===== config.mk =====
export PLATFORM = asap7
export DESIGN_NAME = alu_cmd_driver
export DESIGN_NICKNAME = d
export VERILOG_FILES = /design/src/rtl/alu_cmd_pkg.sv /design/src/rtl/alu_cmd_fifo.sv /design/src/rtl/alu_cmd_driver.sv
export SDC_FILE = /design/constraint.sdc
export NUM_CORES = 1
export LEC_CHECK = 0
export BUFFER_PORTS_ARGS = -buffer_cell BUFx4_ASAP7_75t_R
export CAP_MARGIN = 20
export CELL_PAD_IN_SITES_DETAIL_PLACEMENT = 1
export CELL_PAD_IN_SITES_GLOBAL_PLACEMENT = 1
export CORE_UTILIZATION = 30
export CORNER = TC
export CTS_BUF_LIST = BUFx2_ASAP7_75t_R BUFx4_ASAP7_75t_R BUFx8_ASAP7_75t_R
export DETAILED_ROUTE_END_ITERATION = 10
export HOLD_SLACK_MARGIN = 6.0
export PLACE_DENSITY_LB_ADDON = 0.1
export SYNTH_ARGS = -nofsm -noshare
export SYNTH_HDL_FRONTEND = slang
export SYNTH_SLANG_ARGS = --single-unit
export TNS_END_PERCENT = 1

===== constraint.sdc =====
# times in ps, capacitances in fF
create_clock -name clk -period 255 [get_ports clk]
set_input_delay 12.75 -clock clk [delete_from_list [all_inputs] [get_ports clk]]
set_output_delay 12.75 -clock clk [all_outputs]
set_load 5 [all_outputs]

===== src/rtl/alu_cmd_pkg.sv =====
// alu_cmd_pkg: shared types for the ALU command driver.
//   OP_* : 3-bit ALU opcodes
//   state_t : driver FSM states
//   cmd_t : one queued command {a, b, op}
package alu_cmd_pkg;

  localparam logic [2:0] OP_ADD  = 3'd0;
  localparam logic [2:0] OP_SUB  = 3'd1;
  localparam logic [2:0] OP_MUL  = 3'd2;
  localparam logic [2:0] OP_DIV  = 3'd3;
  localparam logic [2:0] OP_AND  = 3'd4;
  localparam logic [2:0] OP_OR   = 3'd5;
  localparam logic [2:0] OP_XOR  = 3'd6;
  localparam logic [2:0] OP_NAND = 3'd7;

  typedef enum logic [1:0] {IDLE, DRIVE, HOLD} state_t;

  typedef struct packed {
    logic [3:0] a;
    logic [3:0] b;
    logic [2:0] op;
  } cmd_t;

endpackage


===== src/rtl/alu_cmd_fifo.sv =====
// alu_cmd_fifo: synchronous command FIFO, DEPTH entries (power of two).
//   clk, rst_n : clock, async active-low reset (empties the FIFO)
//   push, din  : write request/data, ignored when full
//   pop, dout  : read request/head entry, ignored when empty
//   full, empty: occupancy flags
// dout is the registered head entry; a write is only visible after its
// edge, so there is no fall-through path.
module alu_cmd_fifo
  import alu_cmd_pkg::*;
#(
  parameter int DEPTH = 4
) (
  input  logic clk,
  input  logic rst_n,
  input  logic push,
  input  cmd_t din,
  input  logic pop,
  output cmd_t dout,
  output logic full,
  output logic empty
);

  localparam int AW = $clog2(DEPTH);

  cmd_t          mem [DEPTH];
  logic [AW-1:0] wr_ptr, rd_ptr;
  logic [AW:0]   count;
  logic          do_push, do_pop;

  assign do_push = push && !full;
  assign do_pop  = pop && !empty;
  assign full    = (count == (AW+1)'(DEPTH));
  assign empty   = (count == '0);
  assign dout    = mem[rd_ptr];

  // Pointers wrap naturally because DEPTH is a power of two.
  always_ff @(posedge clk or negedge rst_n) begin
    if (!rst_n) begin
      wr_ptr <= '0;
      rd_ptr <= '0;
      count  <= '0;
    end else begin
      if (do_push) wr_ptr <= wr_ptr + AW'(1);
      if (do_pop)  rd_ptr <= rd_ptr + AW'(1);
      case ({do_push, do_pop})
        2'b10:   count <= count + (AW+1)'(1);
        2'b01:   count <= count - (AW+1)'(1);
        default: count <= count;
      endcase
    end
  end

  always_ff @(posedge clk) begin
    if (do_push) mem[wr_ptr] <= din;
  end

endmodule


===== src/rtl/alu_cmd_driver.sv =====
// alu_cmd_driver: queues ALU commands, drives each onto the ALU for SETTLE
// cycles, captures the result and offers it on a valid/ready port.
//   clk, rst_n                 : clock, async active-low reset
//   cmd_valid/ready, cmd_a/b/op: command input (ready = FIFO not full)
//   alu_a/b/sel, alu_y         : registered ALU operands, ALU result
//   res_valid/ready            : result handshake
//   res_y, res_op, res_dz      : captured result, its opcode, div-by-zero flag
// Build option: ALU_CMD_DRIVER_DIVZERO_EN -- DIV with b=0 is not driven onto
// the ALU and is reported as res_y=4'hF, res_dz=1. Otherwise res_dz stays 0.
module alu_cmd_driver
  import alu_cmd_pkg::*;
#(
  parameter int DEPTH  = 4,
  parameter int SETTLE = 1
) (
  input  logic       clk,
  input  logic       rst_n,
  input  logic       cmd_valid,
  output logic       cmd_ready,
  input  logic [3:0] cmd_a,
  input  logic [3:0] cmd_b,
  input  logic [2:0] cmd_op,
  output logic [3:0] alu_a,
  output logic [3:0] alu_b,
  output logic [2:0] alu_sel,
  input  logic [3:0] alu_y,
  output logic       res_valid,
  input  logic       res_ready,
  output logic [3:0] res_y,
  output logic [2:0] res_op,
  output logic       res_dz
);

  localparam int CW = (SETTLE > 1) ? $clog2(SETTLE) : 1;

  state_t        state, state_nxt;
  cmd_t          head, din;
  logic          full, empty;
  logic          pop, capture;
  logic          head_dz, dz_pend;
  logic [CW-1:0] cnt;
  logic [2:0]    cur_op;

  assign din       = '{a: cmd_a, b: cmd_b, op: cmd_op};
  assign cmd_ready = !full;
  // HOLD is entered exactly on capture and left on handshake.
  assign res_valid = (state == HOLD);

`ifdef ALU_CMD_DRIVER_DIVZERO_EN
  assign head_dz = (head.op == OP_DIV) && (head.b == 4'd0);
`else
  assign head_dz = 1'b0;
`endif

  alu_cmd_fifo #(.DEPTH(DEPTH)) u_fifo (
    .clk   (clk),
    .rst_n (rst_n),
    .push  (cmd_valid && cmd_ready),
    .din   (din),
    .pop   (pop),
    .dout  (head),
    .full  (full),
    .empty (empty)
  );

  always_ff @(posedge clk or negedge rst_n) begin
    if (!rst_n) state <= IDLE;
    else        state <= state_nxt;
  end

  always_comb begin
    state_nxt = state;
    pop       = 1'b0;
    capture   = 1'b0;
    case (state)
      IDLE: if (!empty) begin
        pop       = 1'b1;
        state_nxt = DRIVE;
      end
      DRIVE: if (cnt == '0) begin
        capture   = 1'b1;
        state_nxt = HOLD;
      end
      HOLD: if (res_ready) begin
        // Chain straight into the next command to avoid an IDLE bubble.
        if (!empty) begin
          pop       = 1'b1;
          state_nxt = DRIVE;
        end else begin
          state_nxt = IDLE;
        end
      end
      default: state_nxt = IDLE;
    endcase
  end

  always_ff @(posedge clk or negedge rst_n) begin
    if (!rst_n) begin
      alu_a   <= '0;
      alu_b   <= '0;
      alu_sel <= '0;
      cnt     <= '0;
      cur_op  <= '0;
      dz_pend <= 1'b0;
      res_y   <= '0;
      res_op  <= '0;
      res_dz  <= 1'b0;
    end else begin
      if (pop) begin
        cnt     <= CW'(SETTLE - 1);
        // The opcode is kept separately: a suppressed DIV leaves alu_sel stale.
        cur_op  <= head.op;
        dz_pend <= head_dz;
        if (!head_dz) begin
          alu_a   <= head.a;
          alu_b   <= head.b;
          alu_sel <= head.op;
        end
      end else if (state == DRIVE && cnt != '0) begin
        cnt <= cnt - CW'(1);
      end
      if (capture) begin
        res_y  <= dz_pend ? 4'hF : alu_y;
        res_op <= cur_op;
        res_dz <= dz_pend;
      end
    end
  end

endmodule


==> flow_metrics.tcl, run 1 <==
set metrics [dict create \
    status "finished, final reports clean" \
    die_h_um 14.9 \
    slew-limit-headroom_pct 57.0 \
    r2r-start "u_fifo.count[2]" \
    cp.required_ps 306 \
    path_max_fanout 11 \
    cts.path.max_buffers 2 \
    cp-start-kind "register" \
    peakVddDrop_v 0.00597 \
    drt_iter0_drc 80 \
    min_period_ps 245 \
    p_leak_nw 46.4 \
    critical-path-slowest-cell "DFFASRHQNx1" \
    n_fill_cell 1012 \
    final_common_cell "INVx1" \
    synthCells 365 \
    dpl_cell_area_um2 55.9 \
    die-width_um 14.9 \
    synth.yosys.seq_area_share_pct 47.0 \
    synth-xor-area-share_pct 2.25 \
    finalMaxSlewViolations 0 \
    synth_comb_area_leader "compound AO/OA/AOI/OAI gates" \
    finalHoldViolations 0 \
    via_per_inst 5.87 \
    yosys_warnings 1 \
    yosys.area_share.simple_pct 18.2 \
    clock_skew_ps 4.61 \
    grt_usage_pct 6.02 \
    grt_pass1_wl_mm 1.66 \
    max_freq_mhz 4090 \
    drive_gt1_share_pct 43.6 \
    min_from "cmd_b[0]" \
    firstDrtPassIters 4 \
    clk_pin_slew_ps 24 \
    crit_chain "BUFx3 > OA211x2 > NAND2x1 > AO21x2" \
    r2r_cells 4 \
    num_antenna_cells 0 \
    numCtsBuffers 9 \
    wl_per_cell_um 1.82 \
    synth_cell_types 28 \
    io_buffers 38 \
    cts.sinks 72 \
    gp_congestion 0.529 \
    slowest_delay_ps 82 \
    rrSetupSlack_ps 10 \
    maxCapViolCount 0 \
    critical_path.top_delay_family "flip-flops" \
    syn_area_um2 49.9 \
    finalSetupViolCount 0 \
    root_buffer "BUFx4" \
    rows 47 \
    cts_tree "built" \
    drcViolationCount 0 \
    ios 40 \
    grt_pass1_vias 3183 \
    final_cell_area_um2 61.2 \
    clk_latency_ps 64 \
    worstSetupPathType "reg -> reg" \
    tightest_slew_ps 137 \
    ys_ff_latch 72 \
    die_area_um2 222 \
    fin_nets 498 \
    timing.critical_path.buf_inv 1 \
    syn_avg_cell_area_um2 0.137 \
    grt_max_degree 46 \
    timing.rr.end "u_fifo.mem[1][5]" \
    cts_max_level 3 \
    p_per_area_mw_per_mm2 32100 \
    core_um2 163 \
    worstHoldPathCells 4 \
    endpoint_kind "register" \
    pre_cts_slack_ps 2.80 \
    wl_mm 1.05 \
    holdPathEnd "u_fifo.mem[2][3]" \
    grt_setup_unrepaired "no" \
    fin_crit_sh_pct 96.0 \
    via_count 3393 \
    drtAntennaViolNets 0 \
    initial_utilization_pct 30.6 \
    synth_fa_ha_area_share_pct 0 \
    tns_ps 0 \
    final_cell_mix "59 x INVx1, 49 x BUFx2, 47 x BUFx4" \
    fin_ws_ps 10.3 \
    min_path_type "in -> reg" \
    dp_hpwl_um 700 \
    overflow 0 \
    synth-compound-area-share_pct 20.6 \
    arrival_ps 296 \
    area_growth_pct 22.7 \
]
==> synthesized netlist by cell type (all sizes together) <==
cell type   n  area share (%)
NAND3       1            0.58
TIEHI       1           0.088
DFFHQN     44              26
AND2        3            0.64
OR2         1            0.23
DFFASRHQN  28              21
NAND2      30             5.4
INV        59             5.2
OR5         1            0.26
OAI21       2            0.47
OA211      28             6.5
XOR2        2            0.64
OA21       19             3.9
AO32        1            0.23
XNOR2       5             1.6
AND3       24             4.2
NOR2       27             4.7
BUF        27             6.6
AO21       49             9.5
OR3        12             2.1
TIELO       1           0.088
==> worst register-to-register path: cells and delay by family, from the launching register on <==
family / cells / stage delay, ps
AND/OR/NAND/NOR: 1 / 44
buffers and inverters: 1 / 34
AO/OA/AOI/OAI: 2 / 72
flip-flops: 1 / 82
==> registers in the layout, summed over array words and instances, names as in the netlist <==
register / cells
cur_op: 3
u_fifo.rd_ptr: 2
u_fifo.count: 3
res_y: 4
res_op: 3
state: 2
cnt: 1
alu_b: 4
u_fifo.wr_ptr: 2
alu_a: 4
u_fifo.mem: 44
==> worst max path at each step <==
| stage | start | to | slack [ps] | depth (start not counted) |
|---|---|---|---|---|
| global route | u_fifo.count[0] | cmd_ready | 0.03 | 3 |
| detailed placement | u_fifo.count[2] | u_fifo.count[2] | 3 | 4 |
| floorplan | u_fifo.count[1] | u_fifo.count[0] | 20 | 4 |
| CTS | u_fifo.count[1] | cmd_ready | 0.2 | 3 |
| finish | u_fifo.count[2] | u_fifo.mem[1][5] | 10 | 4 |
| global placement | u_fifo.count[2] | cur_op[1] | -1 | 4 |
==> cell type report <==
class	count	area, µm²	share of cell area [%]
repair buffers	103	9.20	15.0
clock buffers	13	1.21	1.98
tie cells	29	1.27	2.07
multi-input cells	205	20.5	33.5
flip-flops and latches	72	23.4	38.3
well taps	94	2.74	4.48
clock inverters	3	0.219	0.357
inverters	59	2.58	4.22
==> routing by layer <==
layer,GRT usage [%],wire length (µm)
M4,1.69,40
M6,0,0
M3,9.85,437
M5,2.66,39
M2,15.6,536
M7,0,0
==> per-stage QoR <==
| stage | utilization, % | cells | hold slack (ps) | total power, mW |
|---|---|---|---|---|
| 4_1_cts | 37.1 | 570 | 6.08 | 1.97 |
| 5_1_grt | 37.5 | 578 | 6.21 | 2.05 |
| 3_3_place_gp | 34.3 | 513 | 27.5 | 1.75 |
| 2_1_floorplan | - | 392 | -8.41 | 1.62 |
| 3_5_place_dp | 34.3 | 513 | 28.7 | 1.76 |
| 6_report | 37.5 | 578 | 10.1 | 1.96 |
==> cell families after synthesis <==
family	count (synthesis)
other	2
and+or+nand+nor	99
xor gates and xnor gates	7
DFF	72
AOI/OAI and AO/OA	99
buffers and inverters	86
==> where the power goes <==
| part | internal [mW] | switching, mW |
|---|---|---|
| clock | 0.0830 | 0.116 |
| combinational | 0.548 | 0.493 |
| sequential | 0.621 | 0.104 |
| total | 1.25 | 0.712 |
==> repair_timing <==
| action | in CTS | in global routing |
|---|---|---|
| hold buffers | 38 | 7 |
| gates resized for setup | 0 | 1 |
| pin swaps | 0 | 1 |
| setup buffers | 3 | 1 |
| endpoints found under the setup margin | 5 | 4 |
| endpoints found under the hold margin | 79 | 9 |
| gates cloned | 0 | 0 |
Note: power is estimated with default switching activity, not from simulation.
==> inputs of run 2 (changes only) <==
--- a/config.mk
+++ b/config.mk
@@ -7,14 +7,11 @@
 export LEC_CHECK = 0
 export BUFFER_PORTS_ARGS = -buffer_cell BUFx4_ASAP7_75t_R
 export CAP_MARGIN = 20
-export CELL_PAD_IN_SITES_DETAIL_PLACEMENT = 1
-export CELL_PAD_IN_SITES_GLOBAL_PLACEMENT = 1
 export CORE_UTILIZATION = 30
 export CORNER = TC
 export CTS_BUF_LIST = BUFx2_ASAP7_75t_R BUFx4_ASAP7_75t_R BUFx8_ASAP7_75t_R
 export DETAILED_ROUTE_END_ITERATION = 10
 export HOLD_SLACK_MARGIN = 6.0
-export PLACE_DENSITY_LB_ADDON = 0.1
 export SYNTH_ARGS = -nofsm -noshare
 export SYNTH_HDL_FRONTEND = slang
 export SYNTH_SLANG_ARGS = --single-unit
==> run 2 against run 1 <==
Fmax grew 0.57%. First-iteration DRC count grew 24%. Cell count shrank 1.4%. Register-to-register slack gained 3 ps. Via count shrank 2.1%. Core utilization shrank 0.36 points. Setup slack gained 1.4 ps. Critical path type is now reg -> out. Largest cell class unchanged.
==> flow_metrics.tcl, run 2 (same netlist as run 1, synthesis figures left out) <==
set metrics [dict create \
    status "finished, final reports clean" \
    critical-path-slowest-cell "DFFASRHQNx1" \
    grt_usage_pct 5.30 \
    min_period_ps 243 \
    drive_gt1_share_pct 42.4 \
    core_um2 163 \
    min_from "cmd_op[0]" \
    clk_pin_slew_ps 21 \
    final_cell_mix "59 x INVx1, 47 x BUFx4, 44 x BUFx2, 44 x DFFHQNx1, 30 x AO21x2" \
    overflow 0 \
    dp.cells 513 \
    regMostFlops "u_fifo.mem" \
    numCtsBuffers 9 \
    cts.path.max_buffers 2 \
    p_sw_mw 0.700 \
    dp_hpwl_um 630 \
    slowest_delay_ps 77 \
    endpoint_kind "primary output" \
    drcViolationCount 0 \
    max_freq_mhz 4110 \
    drtAntennaViolNets 0 \
    worstSetupPathType "reg -> out" \
    firstDrtPassIters 2 \
    wl_um 929 \
    cp-start-kind "register" \
    cts.sinks 72 \
    fin_nets 490 \
    p_per_area_mw_per_mm2 32400 \
    final_common_cell "INVx1" \
    final_cell_area_um2 60.6 \
    wl_per_cell_um 1.63 \
    io_buffers 38 \
    via_per_inst 5.83 \
    gp_congestion 0.526 \
    r2r-start "u_fifo.count[1]" \
    cp.required_ps 242 \
    die-width_um 14.9 \
    num_antenna_cells 0 \
    n_fill_cell 762 \
    p_seq_share_pct 36.7 \
    tns_ps 0 \
    fin_cells 570 \
    finalSetupViolCount 0 \
    sw_frac_of_total_pct 35.6 \
    drt_iter0_drc 99 \
    area_growth_pct 21.5 \
    initial_utilization_pct 30.6 \
    grt_pass1_wl_mm 1.49 \
    rows 47 \
    clock_skew_ps 4.21 \
    largest_reg_flops 44 \
    tightest_slew_ps 125 \
    power_frac_comb_pct 52.9 \
    root_buffer "BUFx4" \
    ios 40 \
    dpl_cell_area_um2 55.9 \
    maxCapViolCount 0 \
    crit_chain "NAND2x2 > OR2x4 > BUFx4" \
    finalHoldViolations 0 \
    grt_setup_unrepaired "no" \
    grt_max_degree 46 \
    cp-startpoint "u_fifo.count[1]" \
    die_area_um2 222 \
    fin_crit_sh_pct 95.4 \
    p_clk_share_pct 10.5 \
    p_leak_nw 45.6 \
    finalMaxSlewViolations 0 \
    total_power_mw 1.96 \
    path_max_fanout 7 \
    grt_pass1_vias 3087 \
    whs_ps 9.50 \
    slew-limit-headroom_pct 60.9 \
    via_count 3321 \
    peakVddDrop_v 0.00564 \
    arrival_ps 231 \
    power.internal_mw 1.26 \
    min_path_type "in -> reg" \
    die_h_um 14.9 \
    cts_tree "built" \
    clk_latency_ps 63 \
    cts_max_level 3 \
]
-- run 2: final cells by class --
cell class	count	area, µm²	share of cell area [%]
Clock buffer	15	1.46	2.41
Clock inverter	1	0.0583	0.0962
Inverter	59	2.58	4.26
Multi-Input combinational cell	205	20.5	33.8
Sequential cell	72	23.4	38.7
Tap cell	94	2.74	4.52
Tie cell	29	1.27	2.09
Timing Repair Buffer	95	8.59	14.2
-- run 2: path summary, 6_finish.rpt --
check | endpoint | slack (ps) | depth (start not counted)
min in group asynchronous | res_y[3] | 19 | 4
worst max register to register | alu_b[2] | 14 | 6
worst min-delay path | u_fifo.mem[2][0] | 9 | 4
max in group asynchronous | u_fifo.wr_ptr[0] | 204 | 4
worst min register to register | u_fifo.mem[2][9] | 66 | 2
worst max-delay path | cmd_ready | 12 | 3
-- run 2: metal layers --
layer	global-route usage [%]	routed length [µm]	vias to the layer above	share of wire [%]
M7	0	0	-	0
M3	9.73	428	147	46
M2	12.5	410	1785	44
M6	0	0	0	0
M5	2.26	29	0	3.1
M4	1.46	60	28	6.5
M1	-	-	1361	-
-- run 2: power by group through the flow --
stage	sequential [mW]	combinational, mW	clock [mW]
2_1_floorplan	0.729	0.888	0
3_3_place_gp	0.735	1.01	0
3_5_place_dp	0.736	1.01	0
4_1_cts	0.720	1.04	0.210
5_1_grt	0.729	1.09	0.221
6_report	0.720	1.04	0.206
-- run 2: repair_timing --
action | in CTS | in global routing
setup buffers | 2 | 0
pin swaps | 0 | 1
resized for setup | 0 | 2
hold endpoints to repair | 78 | 3
endpoints found under the setup margin | 6 | 1
hold buffers | 36 | 3
-- run 2: through the flow --
step | utilization, % | setup slack [ps]
floorplan | - | 19.6
global placement | 34.3 | -1.31
detailed placement | 34.3 | -5.77
CTS | 37.0 | 5.95
global route | 37.2 | 0.704
finish | 37.2 | 11.7
-- run 2: critical path, delay by kind of cell, from the launching register on --
family / cells / cell delay [ps]
buf+inv: 1 / 29
flops: 1 / 77
simple gates: 2 / 63
==> inputs of run 3 (changes only) <==
--- a/config.mk
+++ b/config.mk
@@ -7,11 +7,12 @@
 export LEC_CHECK = 0
 export BUFFER_PORTS_ARGS = -buffer_cell BUFx4_ASAP7_75t_R
 export CAP_MARGIN = 20
-export CORE_UTILIZATION = 30
+export CORE_UTILIZATION = 37
 export CORNER = TC
 export CTS_BUF_LIST = BUFx2_ASAP7_75t_R BUFx4_ASAP7_75t_R BUFx8_ASAP7_75t_R
 export DETAILED_ROUTE_END_ITERATION = 10
 export HOLD_SLACK_MARGIN = 6.0
+export RECOVER_POWER = 100
 export SYNTH_ARGS = -nofsm -noshare
 export SYNTH_HDL_FRONTEND = slang
 export SYNTH_SLANG_ARGS = --single-unit
==> run 3 against run 2 <==
Non-clock buffer count down 5. Combinational power shrank 4%. Fmax decreased by 0.64%. Sequential cell count did not move. First-iteration DRC count is 40% lower. Clock power increased by 3%. Sequential power about the same. Wire length down 0.97%. Sequential share of layout area is 0.57 points higher. Clock skew down 0.62 ps.
==> flow_metrics.tcl, run 3 (same netlist as run 1, synthesis figures left out) <==
set metrics [dict create \
    arrival_ps 293 \
    largest_reg_flops 44 \
    area_growth_pct 19.8 \
    drcViolationCount 0 \
    rows 42 \
    cts_tree "built" \
    die-width_um 13.6 \
    wl_per_cell_um 1.66 \
    endpoint_kind "register" \
    finalHoldViolations 0 \
    firstDrtPassIters 3 \
    min_path_type "in -> reg" \
    initial_utilization_pct 38.1 \
    clk_latency_ps 63 \
    cts.path.max_buffers 2 \
    via_count 3329 \
    fin_nets 485 \
    overflow 0 \
    use_m4_pct 1.77 \
    path_max_fanout 5 \
    numCtsBuffers 9 \
    gp_congestion 0.531 \
    die_h_um 13.6 \
    maxCapViolCount 0 \
    final_common_cell "INVx1" \
    top_usage_layer "M2" \
    p_per_area_mw_per_mm2 32400 \
    dp_hpwl_um 612 \
    drive_gt1_share_pct 42.0 \
    grt_usage_pct 6.41 \
    num_antenna_cells 0 \
    grt_use_m3_pct 10.8 \
    wl_um 920 \
    root_buffer "BUFx4" \
    ios 40 \
    peakVddDrop_v 0.00682 \
    grt_max_degree 46 \
    finalMaxSlewViolations 0 \
    tns_ps 0 \
    timing.rr.end "u_fifo.count[0]" \
    via_per_inst 6.00 \
    cts_max_level 3 \
    min_period_ps 245 \
    finalSetupViolCount 0 \
    io_buffers 38 \
    rrSetupSlack_ps 10 \
    slew-limit-headroom_pct 59.9 \
    max_freq_mhz 4080 \
    whs_ps 8.95 \
    final_cell_mix "59 x INVx1, 48 x BUFx4, 44 x DFFHQNx1" \
    r2r-start "u_fifo.count[1]" \
    grt_pass1_vias 3005 \
    clk_pin_slew_ps 24 \
    r2r_cells 5 \
    worstSetupPathType "reg -> reg" \
    die_area_um2 185 \
    grt_setup_unrepaired "no" \
    regMostFlops "u_fifo.mem" \
    core_um2 131 \
    worstSetupEndpoint "u_fifo.count[0]" \
    tightest_slew_ps 128 \
    drt_iter0_drc 59 \
    cts.sinks 72 \
    cp-start-kind "register" \
    clock_skew_ps 3.59 \
    cp-startpoint "u_fifo.count[1]" \
    grt_util_m2_pct 16.4 \
    fin_crit_sh_pct 96.0 \
    p_leak_nw 44.8 \
    status "finished, final reports clean" \
    cp.required_ps 303 \
    grt_pass1_wl_mm 1.47 \
    drtAntennaViolNets 0 \
]
-- run 3: changes by cell type in the layout (fill, tap and decap cells not counted), moves of 3 or more --
cell / change
BUFx2: -3
BUFx3: -4
BUFx6f: -3
INVx3: +4
-- run 3: layout make-up --
cell class | instances | area (µm²)
Fill cell | 694 | 71.3
Tap cell | 84 | 2.45
Clock buffer | 11 | 1.20
Tie cell | 29 | 1.27
Sequential cell | 72 | 23.4
Multi-Input combinational cell | 205 | 20.5
Inverter | 59 | 2.58
Clock inverter | 5 | 0.379
Timing Repair Buffer | 90 | 7.95
-- run 3: stage by stage --
stage / total power, mW / setup slack (ps) / utilization [%] / area (µm²) / cells
6_report: 1.94 / 10.1 / 45.6 / 59.7 / 555
5_1_grt: 2.02 / 1.77 / 45.6 / 59.7 / 555
4_1_cts: 1.95 / 8.37 / 45.5 / 59.6 / 552
3_5_place_dp: 1.74 / 8.12 / 42.2 / 55.3 / 499
3_3_place_gp: 1.73 / 11.7 / 42.2 / 55.3 / 499
2_1_floorplan: 1.62 / 19.6 / - / 51.0 / 392
-- run 3: power by group --
group	switching (mW)	internal [mW]
Combinational	0.480	0.523
Clock	0.120	0.0915
Sequential	0.102	0.621
-- run 3: metal layers --
layer  vias to the layer above  wire [µm]
M1                        1351          -
M2                        1804        418
M3                         146        392
M4                          28         79
M5                           0         30
M6                           0          0
M7                           -          0
-- run 3: worst max-delay path, cell delays in order, from the launching register on --
cell and delay [ps]:
DFFASRHQNx1 72, BUFx2 37, NAND3x2 24, AND2x2 28, XNOR2x2 36, XOR2x2 33
-- run 3: how the worst min path moves through the flow --
stage / from / cells past startpoint / to / slack [ps]
finish: cmd_b[3] / 4 / u_fifo.mem[2][6] / 9
global route: cmd_op[1] / 4 / u_fifo.mem[1][1] / 6
CTS: cmd_op[1] / 4 / u_fifo.mem[1][1] / 7
detailed placement: rst_n / 1 / u_fifo.count[0] / 28
global placement: rst_n / 1 / u_fifo.count[0] / 27
floorplan: rst_n / 0 / alu_a[0] / -8
-- run 3: repair_timing --
item	in CTS	in global routing
endpoints found under the setup margin	1	9
hold buffers	36	3
resized for setup	0	1
setup buffers	1	0
endpoints found under the hold margin	79	3
